--- config.mk ---
export PLATFORM = asap7
export DESIGN_NAME = dadda_err_meter
export DESIGN_NICKNAME = d
export VERILOG_FILES = /design/src/rtl/dadda_err_meter.sv
export SDC_FILE = /design/constraint.sdc
export NUM_CORES = 1
export LEC_CHECK = 0
export BUFFER_PORTS_ARGS = -buffer_cell BUFx3_ASAP7_75t_R
export CAP_MARGIN = 10
export CORE_MARGIN = 1.5
export CORE_UTILIZATION = 25
export CORNER = WC
export DETAILED_ROUTE_END_ITERATION = 12
export GPL_ROUTABILITY_DRIVEN = 0
export HOLD_SLACK_MARGIN = 3.0
export PLACE_DENSITY_LB_ADDON = 0.25
export SYNTH_ARGS = -nofsm -noshare
export SYNTH_HDL_FRONTEND = slang
export SYNTH_SLANG_ARGS = --single-unit
--- constraint.sdc ---
# times in ps, capacitances in fF
create_clock -name clk -period 607 [get_ports clk]
set_clock_uncertainty 10 [all_clocks]
set_input_delay 91.05 -clock clk [delete_from_list [all_inputs] [get_ports clk]]
set_output_delay 91.05 -clock clk [all_outputs]
set_load 5 [all_outputs]
--- src/rtl/dadda_err_meter.sv ---
// dadda_err_meter: measures error statistics of an approximate 8x8 multiplier
// against the exact product over a run of N_SAMPLES pairs.
module dadda_err_meter #(
  parameter int N_SAMPLES = 256
) (
  input  logic        clk,
  input  logic        rst_n,
  input  logic        start,
  input  logic        in_valid,
  output logic        in_ready,
  input  logic [15:0] exact_p,
  input  logic [15:0] approx_p,
  output logic        busy,
  output logic        done,
  output logic [15:0] sample_cnt,
  output logic [15:0] err_cnt,
  output logic [15:0] max_ed,
  output logic [31:0] sum_ed
);
  typedef enum logic [1:0] {IDLE, RUN, DRAIN, DONE} state_t;
  localparam logic [15:0] LAST = 16'(N_SAMPLES - 1);
  state_t state;
  logic [15:0] ed, ed_q;
  logic nz_q, v_q, acc;
  assign ed = exact_p >= approx_p ? exact_p - approx_p : approx_p - exact_p;
  // in_ready is high only in RUN, so acceptance implies RUN
  assign acc = in_valid && in_ready;
  always_ff @(posedge clk or negedge rst_n) begin
    if (!rst_n) begin
      state      <= IDLE;
      in_ready   <= 1'b0;
      busy       <= 1'b0;
      done       <= 1'b0;
      sample_cnt <= '0;
      err_cnt    <= '0;
      max_ed     <= '0;
      sum_ed     <= '0;
      ed_q       <= '0;
      nz_q       <= 1'b0;
      v_q        <= 1'b0;
    end else begin
      v_q <= acc;
      if (acc) begin
        ed_q       <= ed;
        nz_q       <= |ed;
        sample_cnt <= sample_cnt + 16'd1;
      end
      if (v_q) begin
        err_cnt <= err_cnt + {15'd0, nz_q};
        sum_ed  <= sum_ed + {16'd0, ed_q};
        if (ed_q > max_ed) max_ed <= ed_q;
      end
      case (state)
        IDLE: if (start) begin
          state      <= RUN;
          in_ready   <= 1'b1;
          busy       <= 1'b1;
          sample_cnt <= '0;
          err_cnt    <= '0;
          max_ed     <= '0;
          sum_ed     <= '0;
        end
        RUN: if (acc && sample_cnt == LAST) begin
          state    <= DRAIN;
          in_ready <= 1'b0;
        end
        DRAIN: begin
          state <= DONE;
          busy  <= 1'b0;
          done  <= 1'b1;
        end
        default: begin
          state <= IDLE;
          done  <= 1'b0;
        end
      endcase
    end
  end
endmodule

==> results of run 1 <==
[layout by cell type (no fill, tap or decap), types with 42 or more instances in the layout]
cell / instances
BUFx2: 66
AND2x2: 45
AND3x1: 73
BUFx3: 120
OR3x1: 43
OAI21x1: 42
TIEHIx1: 103
NAND2x1: 79
XNOR2x2: 45
DFFASRHQNx1: 103
AO21x1: 51
INVx1: 142
[cells by family (layout without fill, tap and decap cells)]
family	after synthesis	in the layout	share of synthesized area, %
XOR/XNOR	63	63	8.05
adder cells (fa/ha/maj)	37	37	3.92
other	1	103	0.0348
buffers and inverters	210	348	8.91
flip-flops	103	103	31.1
AO/OA/AOI/OAI	247	247	24.4
AND/OR/NAND/NOR	326	326	23.7
[synthesized netlist by cell type (9+ instances only)]
master and instances:
INVx1 142, DFFASRHQNx1 103, NAND2x1 79, AND3x1 73, BUFx2 66, AO21x1 52, AND2x2 46, XNOR2x2 45
OR3x1 43, OAI21x1 42, MAJx2 36, OR2x2 36, OA211x2 35, OA21x2 29, AOI21x1 23, XOR2x2 17
AO221x1 16, OR4x1 10, AND4x1 9, AO22x1 9, NOR2x1 9, OA31x2 9
[how the worst min path moves through the flow]
stage / cells after the start / slack [ps] / end / startpoint
finish: 1 / 31 / err_cnt[5] / rst_n
global route: 2 / 32 / state[0] / start
CTS: 2 / 32 / state[0] / start
detailed placement: 1 / 81 / sum_ed[25] / sum_ed[25]
global placement: 1 / 80 / sum_ed[25] / sum_ed[25]
floorplan: 0 / 53 / busy / rst_n
[worst max-delay path, stage by stage (launching register included)]
cell         delay, ps
DFFASRHQNx1         94
OR2x2               45
FAx1                38
INVx1               25
MAJx2               45
MAJx2               47
OA31x2              40
OR4x1               72
BUFx2               41
AO21x1              32
XNOR2x2             42
AND2x2              27
[report_power, final]
| part | switching [W] | total, W | internal [W] |
|---|---|---|---|
| Clock | 0.0000556 | 0.000108 | 0.0000521 |
| Combinational | 0.000307 | 0.000621 | 0.000313 |
| Sequential | 0.0000584 | 0.000261 | 0.000202 |
| Total | 0.000421 | 0.000990 | 0.000567 |
[what timing repair did]
action,in CTS,in global routing
setup endpoints to repair,0,2
setup buffers,0,1
gates resized for setup,0,1
[layout make-up]
class | count | share of cell area (%)
inverter | 142 | 4.19
tie | 103 | 3.04
tap | 164 | 3.22
multi-input combinational | 673 | 50.9
timing repair buffer | 190 | 10.7
clock inverter | 4 | 0.236
clock buffer | 12 | 1.35
sequential | 103 | 26.3
[flip-flops by register name, summed over array words and instances, names as in the netlist, 2 cells and up]
| name | cells |
|---|---|
| max_ed | 16 |
| err_cnt | 16 |
| ed_q | 16 |
| sample_cnt | 16 |
| state | 2 |
| sum_ed | 32 |
[stage by stage]
stage | setup slack (ps) | hold WS (ps)
6_report | 15.8 | 31.3
5_1_grt | -0.624 | 32.3
4_1_cts | 6.96 | 32.0
3_5_place_dp | -2.84 | 81.1
3_3_place_gp | -1.96 | 80.3
2_1_floorplan | -27.6 | 52.8
[per-layer routing]
layer	wire length [um]	up-vias
M7	0	-
M6	0	0
M5	74	2
M4	184	85
M3	1450	360
M2	1390	5462
M1	-	3717
==> flow_summary.json, run 1 <==
{
  "pin_count": 119,
  "syn_area_um2": 126,
  "r2r_slack_ps": 16,
  "dr.first_iter.drc_count": 238,
  "r2r-end": "sum_ed[30]",
  "fillCellCount": 2351,
  "ys_seq_area_share_pct": 31.1,
  "yosys.area.top_type": "DFFASRHQNx1",
  "gr-max-usage-layer": "M2",
  "synthArstFlopShare_pct": 100,
  "dp.final_hpwl_mm": 2.55,
  "htreeDepth": 3,
  "area_delta_synth_final_pct": 18.0,
  "route.detailed.drc": 0,
  "drtAntennaViolNets": 0,
  "setup_viol": 0,
  "synth_area_leaders": "DFFASRHQNx1, XNOR2x2, NAND2x1",
  "clk_pin_slew_ps": 31,
  "fin_area_um2": 148,
  "die_h_um": 25.4,
  "critPathRequiredTime_ps": 649,
  "grtUsageTotal_pct": 5.72,
  "grt_pass1_wl_mm": 4.75,
  "cts_tree": "done",
  "yosysWarnings": 1,
  "end_kind": "flop",
  "io_buffer_count": 118,
  "ys_types": 42,
  "regArea_um2": 39.0,
  "vias": 9626,
  "netlist.area_leader.share_pct": 31.1,
  "synthFlopType": "DFFASRHQNx1",
  "first_pass_iters": 4,
  "critPathCapture": "sum_ed[30]",
  "diodes": 0,
  "critPathKind": "flop to flop",
  "rsz0062_at_grt": "yes",
  "status": "finished clean",
  "holdBufCountCts": 0,
  "p_leak_nw": 1500,
  "slew-limit-headroom_pct": 37.8,
  "core_um2": 496,
  "die-area_um2": 646,
  "use_m4_pct": 1.39,
  "max_slew.worst_pin.slew_ps": 199,
  "cts_root_buf": "BUFx8",
  "cts_buffers": 9,
  "rows": 82,
  "syn_inst": 987,
  "drive_gt1_share_pct": 39.0,
  "period_minus_slack_ps": 591,
  "numClockSinks": 103,
  "crit_arrival_ps": 633,
  "grt_overflow": 0,
  "finalCritPeriodShare_pct": 97.4,
  "clock_latency_ps": 82,
  "maxSlewViolCount": 0,
  "hold_class": "primary input to asynchronous set/reset pin",
  "viasPerCell": 6.92,
  "grtUsagem3_pct": 11.1,
  "startpoint_type": "flop",
  "gr-usage-m2_pct": 14.2,
  "tns_ps": 0,
  "syn_area_per_cell_um2": 0.127,
  "dpl_cell_area_um2": 146,
  "powerDensity_mw_per_mm2": 6670,
  "clockBufferDepth": 2,
  "r2r_cells": 11,
  "fmax_mhz": 1690,
  "drt_wl_total_mm": 3.10,
  "startpoint": "sum_ed[0]",
  "first_global_vias": 8810,
  "ys_ff_latch": 103,
  "hold_viol": 0,
  "cap_viol_max_count": 0,
  "rr_startpoint": "sum_ed[0]",
  "wl_per_cell_um": 2.23,
  "crit_fanout": 3,
  "dp.cells": 1374,
  "power_w": 0.000990,
  "grt_max_degree": 51,
  "multi_input_area_um2": 75.5,
  "fin_util_pct": 29.9,
  "die_w_um": 25.4,
  "initial_utilization_pct": 25.3,
  "layout.cells.non_filler": 1391,
  "nets": 1259,
  "peakVddDrop_uv": 2130
}
(Power assumes the default switching activity.)
==> run 2: changes to the inputs <==
- BUFFER_PORTS_ARGS: -buffer_cell BUFx3_ASAP7_75t_R -> default
- DONT_BUFFER_PORTS: default -> 1
==> run 2 against run 1 <==
  * Final cell count fell by 9.0%
  * Sequential share of layout area rose by 2.0 points
  * Design area fell by 7.2%
  * Die area did not move
  * Combinational power fell by 9.7%
==> flow_summary.json, run 2 (synthesis gave the netlist of run 1 again) <==
{
  "max_slew.worst_pin.slew_ps": 254,
  "crit_arrival_ps": 629,
  "status": "finished clean",
  "max_stage_delay_ps": 93,
  "numClockSinks": 103,
  "dp.cells": 1248,
  "drt_wl_total_mm": 3.08,
  "clk_pin_slew_ps": 29,
  "cp_slowest_cell": "DFFASRHQNx1",
  "slew-limit-headroom_pct": 20.7,
  "dp.final_hpwl_mm": 2.48,
  "cts_tree": "done",
  "crit_fanout": 3,
  "largest_reg_flops": 32,
  "r2r_slack_ps": 20,
  "grt_overflow": 0,
  "wl_m3_mm": 1.39,
  "grt_max_degree": 104,
  "first_global_vias": 8147,
  "area_delta_synth_final_pct": 9.45,
  "cts_buffers": 9,
  "final_cell_mix": "INVx1, DFFASRHQNx1, TIEHIx1",
  "wl_m4_um": 240,
  "cp_cell_sequence": "OR2x2 -> FAx1 -> INVx1 -> MAJx2 -> MAJx2 -> OA31x2 -> OR4x1 -> BUFx2 -> AO21x1 -> XNOR2x2 -> AND2x2",
  "drive_gt1_share_pct": 32.0,
  "pin_count": 119,
  "io_buffer_count": 0,
  "viasPerCell": 7.17,
  "crit_path_frequent_cell": "MAJx2",
  "fillCellCount": 2342,
  "fmax_mhz": 1700,
  "hold_class": "primary input to asynchronous set/reset pin",
  "post-cts-setup-buffer-count": 0,
  "die_w_um": 25.4,
  "final_common_cell": "INVx1",
  "setup_viol": 0,
  "cts_root_buf": "BUFx8",
  "powerDensity_mw_per_mm2": 6780,
  "peakVddDrop_uv": 1940,
  "fin_area_um2": 138,
  "vias": 9078,
  "clock_latency_ps": 81,
  "tns_ps": 0,
  "wl_per_cell_um": 2.43,
  "dr.first_iter.drc_count": 195,
  "cap_viol_max_count": 0,
  "diodes": 0,
  "nets": 1134,
  "rsz0062_at_grt": "no",
  "core_um2": 496,
  "wl_m2_mm": 1.36,
  "maxUsedRoutingLayer": "M5",
  "hold_viol": 0,
  "maxSlewViolCount": 0,
  "initial_utilization_pct": 25.3,
  "grtUsageTotal_pct": 5.62,
  "startpoint": "sum_ed[0]",
  "layout.cells.non_filler": 1266,
  "rr_startpoint": "sum_ed[0]",
  "power_w": 0.000932,
  "route.detailed.drc": 0,
  "die_h_um": 25.4,
  "critPathRequiredTime_ps": 648,
  "p_leak_nw": 1270,
  "period_minus_slack_ps": 587,
  "drtAntennaViolNets": 0,
  "fin_util_pct": 27.7,
  "finalCritPeriodShare_pct": 96.8,
  "end_kind": "flop",
  "clockBufferDepth": 2,
  "first_pass_iters": 4,
  "critPathKind": "flop to flop",
  "dpl_cell_area_um2": 135,
  "rows": 82,
  "regMostFlops": "sum_ed",
  "grt_pass1_wl_mm": 4.58,
  "htreeDepth": 3,
  "startpoint_type": "flop",
  "die-area_um2": 646
}
run 2: cell types whose count changed in the layout (fill, tap and decap cells not counted), sizes merged:
cell / before / now
BUF: 202 / 77
run 2: where the power goes:
group / total, W / leakage, nW / switching (W) / internal, W
Combinational: 0.000561 / 984 / 0.000291 / 0.000269
Sequential: 0.000262 / 243 / 0.0000593 / 0.000202
Clock: 0.000109 / 43.5 / 0.0000561 / 0.0000530
Total: 0.000932 / 1270 / 0.000407 / 0.000524
run 2: stage by stage:
step	hold WS (ps)	setup WS [ps]
after global routing	18.7	0.870
after global placement	57.3	14.4
final	17.0	19.5
after detailed placement	57.4	11.4
after CTS	4.21	7.27
after floorplan	52.8	-27.6
run 2: path summary, 6_finish.rpt:
path                                   to  depth (start not counted)
setup / recovery               sum_ed[30]                         11
hold / removal             sample_cnt[11]                          1
setup reg to reg               sum_ed[30]                         11
hold reg to reg                sum_ed[25]                          1
max in group asynchronous       max_ed[9]                          1
min in group clk                     busy                          2
run 2: layer usage:
| layer | vias up | GRT usage, % |
|---|---|---|
| M4 | 75 | 1.79 |
| M6 | 0 | 0 |
| M5 | 0 | 1.34 |
| M2 | 5134 | 13.8 |
| M3 | 401 | 10.5 |
| M7 | - | 0 |
| M1 | 3468 | - |
run 2: critical path: cells and delay by family (launching register included):
family | cells | cell delay (ps)
xor+xnor | 1 | 43
fa+ha+maj | 3 | 130
flops | 1 | 93
simple gates | 3 | 145
compound gates | 2 | 72
buf+inv | 2 | 65
run 2: layout make-up:
cell class | instances | area, um^2 | area share (%)
flip-flops and latches | 103 | 39.0 | 28.4
inverters | 142 | 6.21 | 4.51
repair buffers | 65 | 5.19 | 3.77
clock inverters | 4 | 0.335 | 0.244
tie cells | 103 | 4.51 | 3.27
well taps | 164 | 4.78 | 3.47
clock buffers | 12 | 2.03 | 1.47
multi-input cells | 673 | 75.5 | 54.9
run 2: what timing repair did:
| action | 4_1_cts | 5_1_grt |
|---|---|---|
| setup endpoints to repair | 0 | 1 |
| endpoints found under the hold margin | 103 | 1 |
| hold buffers | 1 | 1 |
==> run 3: changes to the inputs <==
- CORE_UTILIZATION: 25 -> 58
==> run 3 against run 2 <==
  * First-iteration DRC count up 32%
  * Critical endpoint is now err_cnt[15]
  * Fmax down 0.91%
  * Utilization up 35 points
  * Flip-flop and latch count unchanged
  * Largest cell class unchanged
  * Design area down 1.6%
  * Via count down 0.71%
  * Clock power down 15%
  * Sequential power about the same
  * Global-route usage up 3.9 points
==> flow_summary.json, run 3 (synthesis gave the netlist of run 1 again) <==
{
  "status": "finished clean",
  "core_um2": 214,
  "crit_arrival_ps": 660,
  "drt_wl_total_mm": 2.51,
  "vias": 9014,
  "grtUsageTotal_pct": 9.48,
  "nets": 1132,
  "rr_startpoint": "v_q",
  "clockBufferDepth": 2,
  "largest_reg_flops": 32,
  "die-area_um2": 314,
  "tns_ps": 0,
  "clock_latency_ps": 103,
  "grt_overflow": 0,
  "end_kind": "flop",
  "multi_input_area_um2": 75.5,
  "final_cell_mix": "INVx1, DFFASRHQNx1, TIEHIx1",
  "cts_buffers": 9,
  "die_w_um": 17.7,
  "powerDensity_mw_per_mm2": 6670,
  "regMostFlops": "sum_ed",
  "r2r-end": "err_cnt[15]",
  "wl_m3_mm": 1.27,
  "finalCritPeriodShare_pct": 97.7,
  "viasPerCell": 7.46,
  "grt_max_degree": 104,
  "area_delta_synth_final_pct": 7.65,
  "hold_class": "primary input to asynchronous set/reset pin",
  "maxSlewViolCount": 0,
  "setup_slack_ps": 14.1,
  "startpoint": "v_q",
  "clk_pin_slew_ps": 54,
  "io_buffer_count": 0,
  "critPathCapture": "err_cnt[15]",
  "period_minus_slack_ps": 593,
  "wl_per_cell_um": 2.08,
  "cap_viol_max_count": 0,
  "diodes": 0,
  "first_global_vias": 8236,
  "route.detailed.drc": 0,
  "r2r_cells": 8,
  "wl_m4_um": 231,
  "slew-limit-headroom_pct": 21.3,
  "critPathRequiredTime_ps": 674,
  "critPathKind": "flop to flop",
  "regArea_um2": 39.0,
  "numClockSinks": 103,
  "drtAntennaViolNets": 0,
  "crit_fanout": 4,
  "drive_gt1_share_pct": 31.9,
  "fmax_mhz": 1690,
  "dr.first_iter.drc_count": 258,
  "dp_slack_ps": 9.81,
  "fillCellCount": 1204,
  "wl_m2_um": 927,
  "setup_viol": 0,
  "first_pass_iters": 4,
  "cts_tree": "done",
  "p_leak_nw": 1250,
  "pin_count": 119,
  "startpoint_type": "flop",
  "power_w": 0.000903,
  "r2r_slack_ps": 14,
  "initial_utilization_pct": 58.7,
  "hold_viol": 0,
  "dp.final_hpwl_mm": 1.99,
  "max_slew.worst_pin.slew_ps": 252,
  "die_h_um": 17.7,
  "hold_ws_ps": 5.45,
  "final_common_cell": "INVx1",
  "grt_pass1_wl_mm": 4.00,
  "cts_root_buf": "BUFx4",
  "peakVddDrop_uv": 3080,
  "htreeDepth": 3,
  "rows": 54
}
[run 3: where the power goes]
group	switching [W]	total (W)	internal [W]
Sequential	0.0000600	0.000262	0.000201
Clock	0.0000592	0.0000922	0.0000329
Combinational	0.000283	0.000549	0.000265
Total	0.000402	0.000903	0.000500
[run 3: worst min path at each step]
stage / startpoint / endpoint / depth (start not counted)
floorplan: rst_n / busy / 0
global placement: rst_n / sample_cnt[9] / 0
detailed placement: rst_n / sample_cnt[9] / 0
CTS: approx_p[1] / ed_q[2] / 3
global route: in_valid / ed_q[3] / 2
finish: rst_n / sample_cnt[9] / 2
[run 3: what timing repair did]
| action | CTS | global route |
|---|---|---|
| hold buffers | 3 | 3 |
| hold endpoints to repair | 105 | 3 |
| setup buffers | 0 | 0 |
| setup endpoints to repair | 0 | 1 |
[run 3: routing by layer]
layer / track usage [%] / share of wire (%) / vias to the layer above
M1: - / - / 3464
M2: 21.2 / 37 / 4995
M3: 19.9 / 51 / 472
M4: 2.81 / 9.2 / 81
M5: 2.14 / 3.0 / 2
M6: 0 / 0 / 0
M7: 0 / 0 / -
[run 3: final cells by class]
cell class / count / share of cell area [%]
inverters: 142 / 4.59
well taps: 108 / 2.33
repair buffers: 63 / 3.60
flip-flops and latches: 103 / 28.8
clock buffers: 10 / 0.829
clock inverters: 6 / 0.689
multi-input cells: 673 / 55.8
tie cells: 103 / 3.33
[run 3: metrics by stage]
step | instance area (um^2) | instances | util, %
after floorplan | 130 | 1089 | -
after global placement | 133 | 1186 | 62.0
after detailed placement | 133 | 1186 | 62.0
after CTS | 135 | 1205 | 63.1
after global routing | 135 | 1208 | 63.2
final | 135 | 1208 | 63.2
[run 3: critical path, stage by stage, from the launching register on]
cell	delay (ps)
DFFASRHQNx1	104
OR5x2	92
OR5x2	79
OR4x2	76
OR3x1	53
OR3x1	55
OR2x2	45
XNOR2x1	21
AND2x4	34
